File: src/rtl/vendo_coin_cond_pkg.sv
// Shared channel-state encoding and default timing parameters for the vendo_2p coin conditioner.
package vendo_coin_cond_pkg;

   typedef enum logic [2:0] {
      IDLE      = 3'd0,
      DEB_PRESS = 3'd1,
      PRESSED   = 3'd2,
      DEB_REL   = 3'd3,
      JAM       = 3'd4
   } ch_state_t;

   localparam int DEF_DEBOUNCE_CYCLES = 4;
   localparam int DEF_JAM_CYCLES      = 64;
   localparam int DEF_CNT_W           = 8;

endpackage

File: src/rtl/vendo_coin_debounce.sv
// One coin channel: 2-flop synchroniser, press/release debounce FSM and jam timer.
// qualify is a one-cycle strobe on the edge the press qualifies (DEBOUNCE_CYCLES+2 after first low sample); no backpressure.
module vendo_coin_debounce
   import vendo_coin_cond_pkg::*;
#(
   parameter int DEBOUNCE_CYCLES = DEF_DEBOUNCE_CYCLES,
   parameter int JAM_CYCLES      = DEF_JAM_CYCLES,
   parameter int CNT_W           = DEF_CNT_W
) (
   input  logic clk,
   input  logic reset,
   input  logic raw,
   output logic qualify,
   output logic in_jam
);

   localparam logic [CNT_W-1:0] DEB_LAST = CNT_W'(DEBOUNCE_CYCLES - 1);
   localparam logic [CNT_W-1:0] JAM_LAST = CNT_W'(JAM_CYCLES - 1);

   logic             sync1;
   logic             sync2;
   ch_state_t        state;
   logic [CNT_W-1:0] cnt;

   always_ff @(posedge clk or posedge reset) begin
      if (reset) begin
         sync1 <= 1'b1;
         sync2 <= 1'b1;
         state <= IDLE;
         cnt   <= '0;
      end else begin
         sync1 <= raw;
         sync2 <= sync1;
         case (state)
            IDLE: begin
               if (!sync2) begin
                  state <= DEB_PRESS;
                  cnt   <= '0;
               end
            end
            DEB_PRESS: begin
               if (sync2) begin
                  state <= IDLE;
               end else if (cnt == DEB_LAST) begin
                  state <= PRESSED;
                  cnt   <= '0;
               end else begin
                  cnt <= cnt + 1'b1;
               end
            end
            PRESSED: begin
               if (sync2) begin
                  state <= DEB_REL;
                  cnt   <= '0;
               end else if (cnt == JAM_LAST) begin
                  state <= JAM;
                  cnt   <= '0;
               end else begin
                  cnt <= cnt + 1'b1;
               end
            end
            DEB_REL: begin
               // A release bounce restarts the jam timer but never re-credits.
               if (!sync2) begin
                  state <= PRESSED;
                  cnt   <= '0;
               end else if (cnt == DEB_LAST) begin
                  state <= IDLE;
               end else begin
                  cnt <= cnt + 1'b1;
               end
            end
            JAM: begin
               if (!sync2) begin
                  cnt <= '0;
               end else if (cnt == DEB_LAST) begin
                  state <= IDLE;
               end else begin
                  cnt <= cnt + 1'b1;
               end
            end
            default: begin
               state <= IDLE;
               cnt   <= '0;
            end
         endcase
      end
   end

   assign qualify = (state == DEB_PRESS) && !sync2 && (cnt == DEB_LAST);
   assign in_jam  = (state == JAM);

endmodule

File: src/rtl/vendo_coin_cond.sv
// Conditions raw 1P/5P sensors into one-cycle active-low credit pulses (DEBOUNCE_CYCLES+3 clocks latency).
// Simultaneous credits are serialised 1P first through depth-1 pending flags; p1/p5 never low together.
module vendo_coin_cond
   import vendo_coin_cond_pkg::*;
#(
   parameter int DEBOUNCE_CYCLES = DEF_DEBOUNCE_CYCLES,
   parameter int JAM_CYCLES      = DEF_JAM_CYCLES,
   parameter int CNT_W           = DEF_CNT_W
) (
   input  logic clk,
   input  logic reset,
   input  logic coin1_raw,
   input  logic coin5_raw,
   output logic p1,
   output logic p5,
   output logic jam
);

   logic qual1, qual5;
   logic jam1, jam5;
   logic pend1, pend5;

   vendo_coin_debounce #(
      .DEBOUNCE_CYCLES (DEBOUNCE_CYCLES),
      .JAM_CYCLES      (JAM_CYCLES),
      .CNT_W           (CNT_W)
   ) u_ch1 (
      .clk     (clk),
      .reset   (reset),
      .raw     (coin1_raw),
      .qualify (qual1),
      .in_jam  (jam1)
   );

   vendo_coin_debounce #(
      .DEBOUNCE_CYCLES (DEBOUNCE_CYCLES),
      .JAM_CYCLES      (JAM_CYCLES),
      .CNT_W           (CNT_W)
   ) u_ch5 (
      .clk     (clk),
      .reset   (reset),
      .raw     (coin5_raw),
      .qualify (qual5),
      .in_jam  (jam5)
   );

   // pend1 is always serviced the edge after it is set; pend5 waits while pend1 owns the output.
   always_ff @(posedge clk or posedge reset) begin
      if (reset) begin
         pend1 <= 1'b0;
         pend5 <= 1'b0;
         p1    <= 1'b1;
         p5    <= 1'b1;
         jam   <= 1'b0;
      end else begin
         p1    <= !pend1;
         p5    <= !(pend5 && !pend1);
         pend1 <= qual1;
         pend5 <= qual5 || (pend5 && pend1);
         jam   <= jam1 || jam5;
      end
   end

endmodule

File: config.mk
export PLATFORM = asap7
export DESIGN_NAME = vendo_coin_cond
export DESIGN_NICKNAME = d
export VERILOG_FILES = /design/src/rtl/vendo_coin_cond_pkg.sv /design/src/rtl/vendo_coin_debounce.sv /design/src/rtl/vendo_coin_cond.sv
export SDC_FILE = /design/constraint.sdc
export NUM_CORES = 1
export LEC_CHECK = 0
export BUFFER_PORTS_ARGS = -buffer_cell BUFx2_ASAP7_75t_R
export CORE_UTILIZATION = 66
export CORNER = WC
export CTS_CLUSTER_SIZE = 8
export DETAILED_ROUTE_END_ITERATION = 7
export GPL_ROUTABILITY_DRIVEN = 0
export PLACE_DENSITY = 0.86
export SLEW_MARGIN = 0
export SYNTH_ARGS = -nofsm -noshare
export SYNTH_HDL_FRONTEND = slang
export SYNTH_SLANG_ARGS = --single-unit
export TNS_END_PERCENT = 5
File: constraint.sdc
# times in ps, capacitances in fF
create_clock -name clk -period 895 [get_ports clk]
set_clock_uncertainty 5 [all_clocks]
set_input_delay 89.5 -clock clk [delete_from_list [all_inputs] [get_ports clk]]
set_output_delay 89.5 -clock clk [all_outputs]
set_load 5 [all_outputs]
==> impl_results.md, run 1 <==
* Status: completed
* Ranking of synthesized cells by area: DFFASRHQNx1 41%, NAND2x1 4.6%, INVx1 4.1%, AND2x2 4.0%, NOR2x1 3.7%
* Layout filler cell count at 211
* Initial DRC count at 48
* Routed Wire Length at 438 um
* Placement Cell Area at 30.63 um2
* DRC errors left at 0
* Clock Root Buffer: BUFx2
* Starting Density at 67.49%
* F_max at 2050 MHz
* Pleak at 298.0 nW
* TritonCTS clock tree: built
* Total CTS buffers at 5
* Rows at 24
* Clock sinks at 31
* Seq/Total Area, Yosys at 41.12%
* Later-pin clock latency in the skew report at 75 ps
* Final net count at 237
* Largest net degree at the start of global routing at 32
* # diodes at 0
* Startpoint Class: register
* Final Power at 120.9 uW
* Depth of the most critical reg-to-reg path at 5
* Worst Hold End: u_ch1.sync1
* Via count at 1887
* Worst EP required at 966 ps
* RSZ-0062 raised after global routing: no
* Synthesized area per cell at 0.1429 um2
* Share of layout cells above drive strength 1 at 25.21%
* Crit. Startpoint: u_ch1.cnt[0]
* Final antenna-violating net count at 0
* Fin crit share at 54.50%
* Die X at 8.580 um
* Peak supply drop at 0.9821 mV
* Syn-to-layout area delta at 10.56%
* Die Y at 8.580 um
* Flop-to-flop setup slack at 407 ps
* Post-route cell area at 31.59 um2
* Vias in the first global route at 1741
* Seq cells post-synth at 31
* Drt pass-1 iters at 4
* Max-cap viol count at 0
* Top cell type's share of synthesized area at 41.12%
* Top cell type by total area after synthesis: DFFASRHQNx1
* Reg clk slew, reported paths at 47 ps
* Synth Cell Area at 28.58 um2
* CP Data Arrival Time at 559 ps
* Crit path kind: register to register
* Io pins at 7
* Synth Warn # at 1
* Synth Instances at 200
* Hold Crit Class: primary input to register
* Worst slew margin at 32.35%
* Multi-input gate area at 14.49 um2
* Max clock buf depth at 2
* Setup violations, final at 0
* GR Util All Layers at 7.653%
* Worst hold start: coin1_raw
* Routed len/inst at 1.553 um
* Placeable Area at 42.34 um2
* Max Slew Vio Count at 0
* Post_cts resized at 0
* Final Non-Filler Cells at 282
* PortBufs at 6
* Hold Crit Depth at 2
* Power density cells at 3828 mW/mm2
* Die Area at 73.62 um2
* Crit. End Element: register
* PnR worst setup slack at 407.3 ps
* Final HPWL from detailed placement at 324.1 um
* H-tree levels at 2
* Synth unique cells at 35
* Final setup TNS at 0 ps
* Reg-to-reg startpoint: u_ch1.cnt[0]
* CP Max Fanout at 6
* FF-to-FF End: u_ch1.cnt[1]
* Final hold vios at 0
* Post-Place Setup Slack at 415.7 ps
* First-pass GRT wire length at 746 um
* GR Overflow Total at 0
* Slew @ Worst Pin at 216.5 ps
* Vias per cell at 6.691
* Post-Place Cells at 272
* Fin crit period at 487.7 ps
* Register Area at 11.75 um2
cells by family after synthesis:
| group | share of synthesized area, % |
|---|---|
| AOI/OAI and AO/OA | 20.97 |
| xor gates and xnor gates | 3.929 |
| other | 0.1531 |
| DFF | 41.12 |
| and+or+nand+nor | 25.82 |
| buffers and inverters | 8.010 |
final cells by class:
cell class / count / area share, %
Clock inverter: 1 / 0.2307
Tie cell: 31 / 4.292
Timing Repair Buffer: 8 / 1.846
Multi-Input combinational cell: 129 / 45.87
Sequential cell: 31 / 37.19
Clock buffer: 7 / 2.353
Tap cell: 48 / 4.430
Inverter: 27 / 3.784
synthesized netlist by cell type:
library cell	instances
AND2x2	13
AND3x1	3
AND4x1	6
AND5x1	4
AO211x2	1
AO21x1	6
AO221x1	6
AO22x1	2
AO31x2	1
AOI211x1	4
AOI21x1	5
BUFx2	8
BUFx3	1
BUFx6f	3
DFFASRHQNx1	31
INVx1	27
NAND2x1	15
NAND3x1	3
NOR2x1	12
NOR3x1	1
OA211x2	5
OA21x2	6
OA31x2	3
OA33x2	1
OAI21x1	5
OR2x2	2
OR2x4	1
OR3x1	11
OR3x2	1
OR4x1	3
OR4x2	1
OR5x1	1
TIEHIx1	1
XNOR2x2	4
XOR2x2	3
per-layer routing:
layer | share of wire (%) | wire, um | global-route usage (%) | up-vias
M3 | 53 | 231 | 15.53 | 88
M2 | 37 | 161 | 16.87 | 1067
M4 | 8.4 | 37 | 2.249 | 8
M5 | 1.8 | 8 | 2.586 | 0
M7 | 0 | 0 | 0 | -
M1 | - | - | - | 724
M6 | 0 | 0 | 0 | 0
worst max-delay path by stage:
stage | endpoint | slack [ps] | cells after the start
after floorplan | u_ch1.cnt[1] | 408 | 6
after global placement | u_ch1.cnt[2] | 421 | 5
after detailed placement | u_ch1.cnt[1] | 416 | 5
after CTS | u_ch1.cnt[1] | 412 | 5
after global routing | u_ch5.cnt[5] | 396 | 5
final | u_ch1.cnt[1] | 407 | 5
through the flow:
step	util [%]	hold WS, ps
6_report	74.62	27.50
5_1_grt	74.62	21.52
4_1_cts	74.45	0.5033
3_5_place_dp	72.35	65.27
3_3_place_gp	72.35	63.58
2_1_floorplan	-	62.23
power breakdown:
part / switching [mW] / leakage, nW / internal (mW)
combinational: 0.0296 / 220 / 0.0256
sequential: 0.0111 / 65.2 / 0.0320
clock: 0.0110 / 13.3 / 0.0114
total: 0.0517 / 298 / 0.0689
sequential cells by signal (all words and copies together) (netlist names):
signal / count
u_ch1.sync1: 1
u_ch5.sync2: 1
p1: 1
u_ch5.sync1: 1
u_ch5.cnt: 8
u_ch1.sync2: 1
u_ch5.state: 3
jam: 1
u_ch1.state: 3
u_ch1.cnt: 8
pend5: 1
pend1: 1
p5: 1
what timing repair did:
item,in CTS,in global routing
hold endpoints to repair,1,1
hold buffers,1,1
setup buffers,0,0
cells in the final DEF (no fill, tap or decap):
| cell | instances |
|---|---|
| DFFASRHQNx1 | 31 |
| TIEHIx1 | 31 |
| INVx1 | 26 |
| NAND2x1 | 15 |
| AND2x2 | 13 |
| BUFx2 | 13 |
| NOR2x1 | 12 |
| OR3x1 | 11 |
| AND4x1 | 6 |
| OA21x2 | 6 |
| AO21x1 | 6 |
| AO221x1 | 6 |
| AOI21x1 | 5 |
| OAI21x1 | 5 |
| OA211x2 | 5 |
| AND5x1 | 4 |
| XNOR2x2 | 4 |
| AOI211x1 | 4 |
| OR4x1 | 3 |
| NAND3x1 | 3 |
| XOR2x2 | 3 |
| OA31x2 | 3 |
| AND3x1 | 3 |
| OR2x2 | 2 |
| AO22x1 | 2 |
| OR3x2 | 1 |
| OR2x4 | 1 |
| NOR3x1 | 1 |
| AO31x2 | 1 |
| OR5x1 | 1 |
| OR4x2 | 1 |
| AO211x2 | 1 |
| OA33x2 | 1 |
| INVx2 | 1 |
| INVx3 | 1 |
| BUFx10 | 1 |
| BUFx8 | 1 |
worst max-delay path: stages (launching register included):
cell and delay, ps:
DFFASRHQNx1 128, OR3x2 80, OR4x1 76, OA21x2 53
OR4x1 75, OA211x2 70
(Power assumes the default switching activity.)
==> run 2: changes to the inputs <==
ABC_AREA = 1   (was unset)
CORE_UTILIZATION = 62   (was 66)
PLACE_DENSITY = 0.82   (was 0.86)
clock period = 495 ps   (was 895 ps; I/O delays follow)
==> impl_results.md, run 2 <==
* Share of layout cells above drive strength 1 at 22.18% (-3.0 points)
* CP Data Arrival Time at 499 ps (-60 ps)
* Final HPWL from detailed placement at 361.2 um (+11%)
* GR Overflow Total at 0 (unchanged)
* Commonest non-fill, non-tap cell in the layout: OAI21x1
* Top cells by instance count after synthesis: 37 x OAI21x1, 36 x INVx1, 36 x NAND2x1
* Drt pass-1 iters at 2 (-2)
* Async S/R FF share, synth at 100.0% (unchanged)
* Later-pin clock latency in the skew report at 76 ps (about the same)
* H-tree levels at 2 (unchanged)
* Cell breakdown of the critical path: NOR2x2 -> NAND2x2 -> AOI21x1 -> AOI21x1 -> INVx4 -> OAI21x1
* RSZ-0062 raised after global routing: no
* Register Area at 11.75 um2 (unchanged)
* Max Slew Vio Count at 0 (unchanged)
* Final antenna-violating net count at 0 (unchanged)
* Io pins at 7 (unchanged)
* Crit path to: u_ch1.cnt[1]
* FF-to-FF End: u_ch1.cnt[1]
* Crit. Startpoint: u_ch1.state[0]
* GR Util All Layers at 7.132% (-0.52 points)
* Slew @ Worst Pin at 220.5 ps (+4.044 ps)
* Reg-to-reg startpoint: u_ch1.state[0]
* Peak supply drop at 2.132 mV (+120%)
* Routed Wire Length at 467 um (+6.6%)
* Routed len/inst at 1.354 um (-13%)
* Synth unique cells at 26 (-26%)
* Total CTS buffers at 5 (unchanged)
* Crit path kind: register to register
* Reg clk slew, reported paths at 50 ps (+4 ps)
* Depth of the most critical reg-to-reg path at 6 (+1)
* Final net count at 296 (+25%)
* CP Max Fanout at 9 (+3)
* Worst EP required at 533 ps (-433 ps)
* Synth Cell Area at 32.28 um2 (+13%)
* Clock sinks at 31 (unchanged)
* Vias in the first global route at 1890 (+8.6%)
* Top cell type's share of synthesized area at 36.40% (-4.7 points)
* Initial DRC count at 25 (-48%)
* Seq/Total Area, Yosys at 36.40% (-4.7 points)
* CP max stage delay at 149 ps (+21 ps)
* Final setup TNS at 0 ps (unchanged)
* Syn-to-layout area delta at 13.14%
* Seq cells post-synth at 31 (unchanged)
* Crit-path most repeated cell: AOI21x1
* Worst slew margin at 31.09% (-1.3 points)
* Die Area at 84.92 um2 (+15%)
* Rows at 26 (+8.3%)
* Die Y at 9.215 um (+7.4%)
* # diodes at 0 (unchanged)
* Clock Root Buffer: BUFx2
* Vias per cell at 5.991 (-10%)
* DRC errors left at 0 (unchanged)
* Layout filler cell count at 288 (+36%)
* Flop-to-flop setup slack at 33 ps (-374 ps)
* Crit. End Element: register
* Setup violations, final at 0 (unchanged)
* Largest net degree at the start of global routing at 32 (unchanged)
* Hold slack final at 13.71 ps (-13.79 ps)
* TritonCTS clock tree: built
* Fin crit period at 461.6 ps (-26.18 ps)
* Multi-input gate area at 18.17 um2 (+25%)
* PortBufs at 6 (unchanged)
* Top cell type by total area after synthesis: DFFASRHQNx1
* F_max at 2167 MHz (+5.7%)
* Power density cells at 6977 mW/mm2 (+82%)
* Status: completed
* Hold Crit Class: primary input to async pin
* Count leader, synth: OAI21x1
* Synth Instances at 244 (+22%)
* Placeable Area at 50.42 um2 (+19%)
* Starting Density at 64.02% (-3.5 points)
* Startpoint Class: register
* Fin crit share at 93.25% (+39 points)
* Ranking of synthesized cells by area: DFFASRHQNx1 36%, OAI21x1 13%, NAND2x1 9.8%, NOR2x1 6.5%, AOI21x1 5.4%
* Synthesized area per cell at 0.1323 um2 (-7.4%)
* Max-cap viol count at 0 (unchanged)
* Biggest regs: u_ch1.cnt x8, u_ch5.cnt x8
* Max clock buf depth at 2 (unchanged)
* Main synth FF type: DFFASRHQNx1
* First-pass GRT wire length at 808 um (+8.3%)
* Highest-count cells in the layout ignoring fill and taps: 37 x OAI21x1, 36 x NAND2x1, 35 x INVx1
* Die X at 9.215 um (+7.4%)
* Slowest-stage cell, CP: DFFASRHQNx1
* Pleak at 360.7 nW (+21%)
* Final hold vios at 0 (unchanged)
* Synth Warn # at 1 (unchanged)
* Via count at 2067 (+9.5%)
-- run 2: changes by cell type after synthesis, sizes merged, moves of 10 or more --
cell   delta
NAND2    +25
OR3      -12
NOR2     +18
INV      +12
AOI21    +10
OAI21    +32
-- run 2: routing by layer --
metal	global-route usage (%)	part of all wire [%]	wire length, um	up-vias
M3	14.12	51	238	90
M4	1.950	6.6	31	9
M1	-	-	-	832
M2	17.18	41	191	1136
M7	0	0	0	-
M5	1.391	1.1	5	0
M6	0	0	0	0
-- run 2: report_power, final --
part	total [mW]	leakage [nW]	switching (mW)	internal, mW
sequential	0.0738	64.9	0.0167	0.0570
combinational	0.141	283	0.0875	0.0533
clock	0.0400	12.7	0.0205	0.0195
total	0.255	361	0.125	0.130
-- run 2: metrics by stage --
stage | instances | area [um2] | utilization (%) | power (mW) | setup slack, ps
after global placement | 333 | 35.43 | 70.27 | 0.2149 | 47.47
after detailed placement | 333 | 35.43 | 70.27 | 0.2162 | 42.14
after global routing | 345 | 36.52 | 72.44 | 0.2655 | 13.68
after CTS | 345 | 36.52 | 72.44 | 0.2560 | 33.33
after floorplan | 274 | 33.59 | - | 0.2058 | 84.78
final | 345 | 36.52 | 72.44 | 0.2548 | 33.44
-- run 2: layout make-up --
class,count,area share (%)
clock buffer,7,1.956
clock inverter,1,0.2395
inverter,39,4.990
multi-input combinational,169,49.74
sequential,31,32.18
tap,52,4.152
tie,31,3.713
timing repair buffer,15,3.034
-- run 2: kinds of logic (layout without fill, tap and decap cells) --
logic type / count (synthesis) / after routing / share of synthesized area, %
xor gates and xnor gates: 6 / 6 / 2.981
and+or+nand+nor: 101 / 101 / 31.44
buffers and inverters: 43 / 62 / 7.182
DFF: 31 / 31 / 36.40
other: 1 / 31 / 0.1355
AOI/OAI and AO/OA: 62 / 62 / 21.86
-- run 2: worst max-delay path: cells and delay by family, from the launching register on --
| family | cells | cell delay (ps) |
|---|---|---|
| buffers and inverters | 1 | 50 |
| DFF | 1 | 149 |
| and+or+nand+nor | 2 | 81 |
| AOI/OAI and AO/OA | 3 | 139 |
-- run 2: how the worst min path moves through the flow --
stage | depth (start not counted) | startpoint | slack [ps] | end
5_1_grt | 3 | coin5_raw | 10 | u_ch5.sync1
3_3_place_gp | 1 | coin5_raw | 51 | u_ch5.sync1
3_5_place_dp | 1 | coin1_raw | 51 | u_ch1.sync1
2_1_floorplan | 0 | coin1_raw | 26 | u_ch1.sync1
6_report | 2 | reset | 14 | u_ch5.state[1]
4_1_cts | 3 | coin5_raw | 13 | u_ch5.sync1
-- run 2: what timing repair did --
item / 4_1_cts / 5_1_grt
gates resized for setup: 0 / 0
hold buffers: 4 / 0
hold endpoints to repair: 2 / 0
setup buffers: 0 / 0
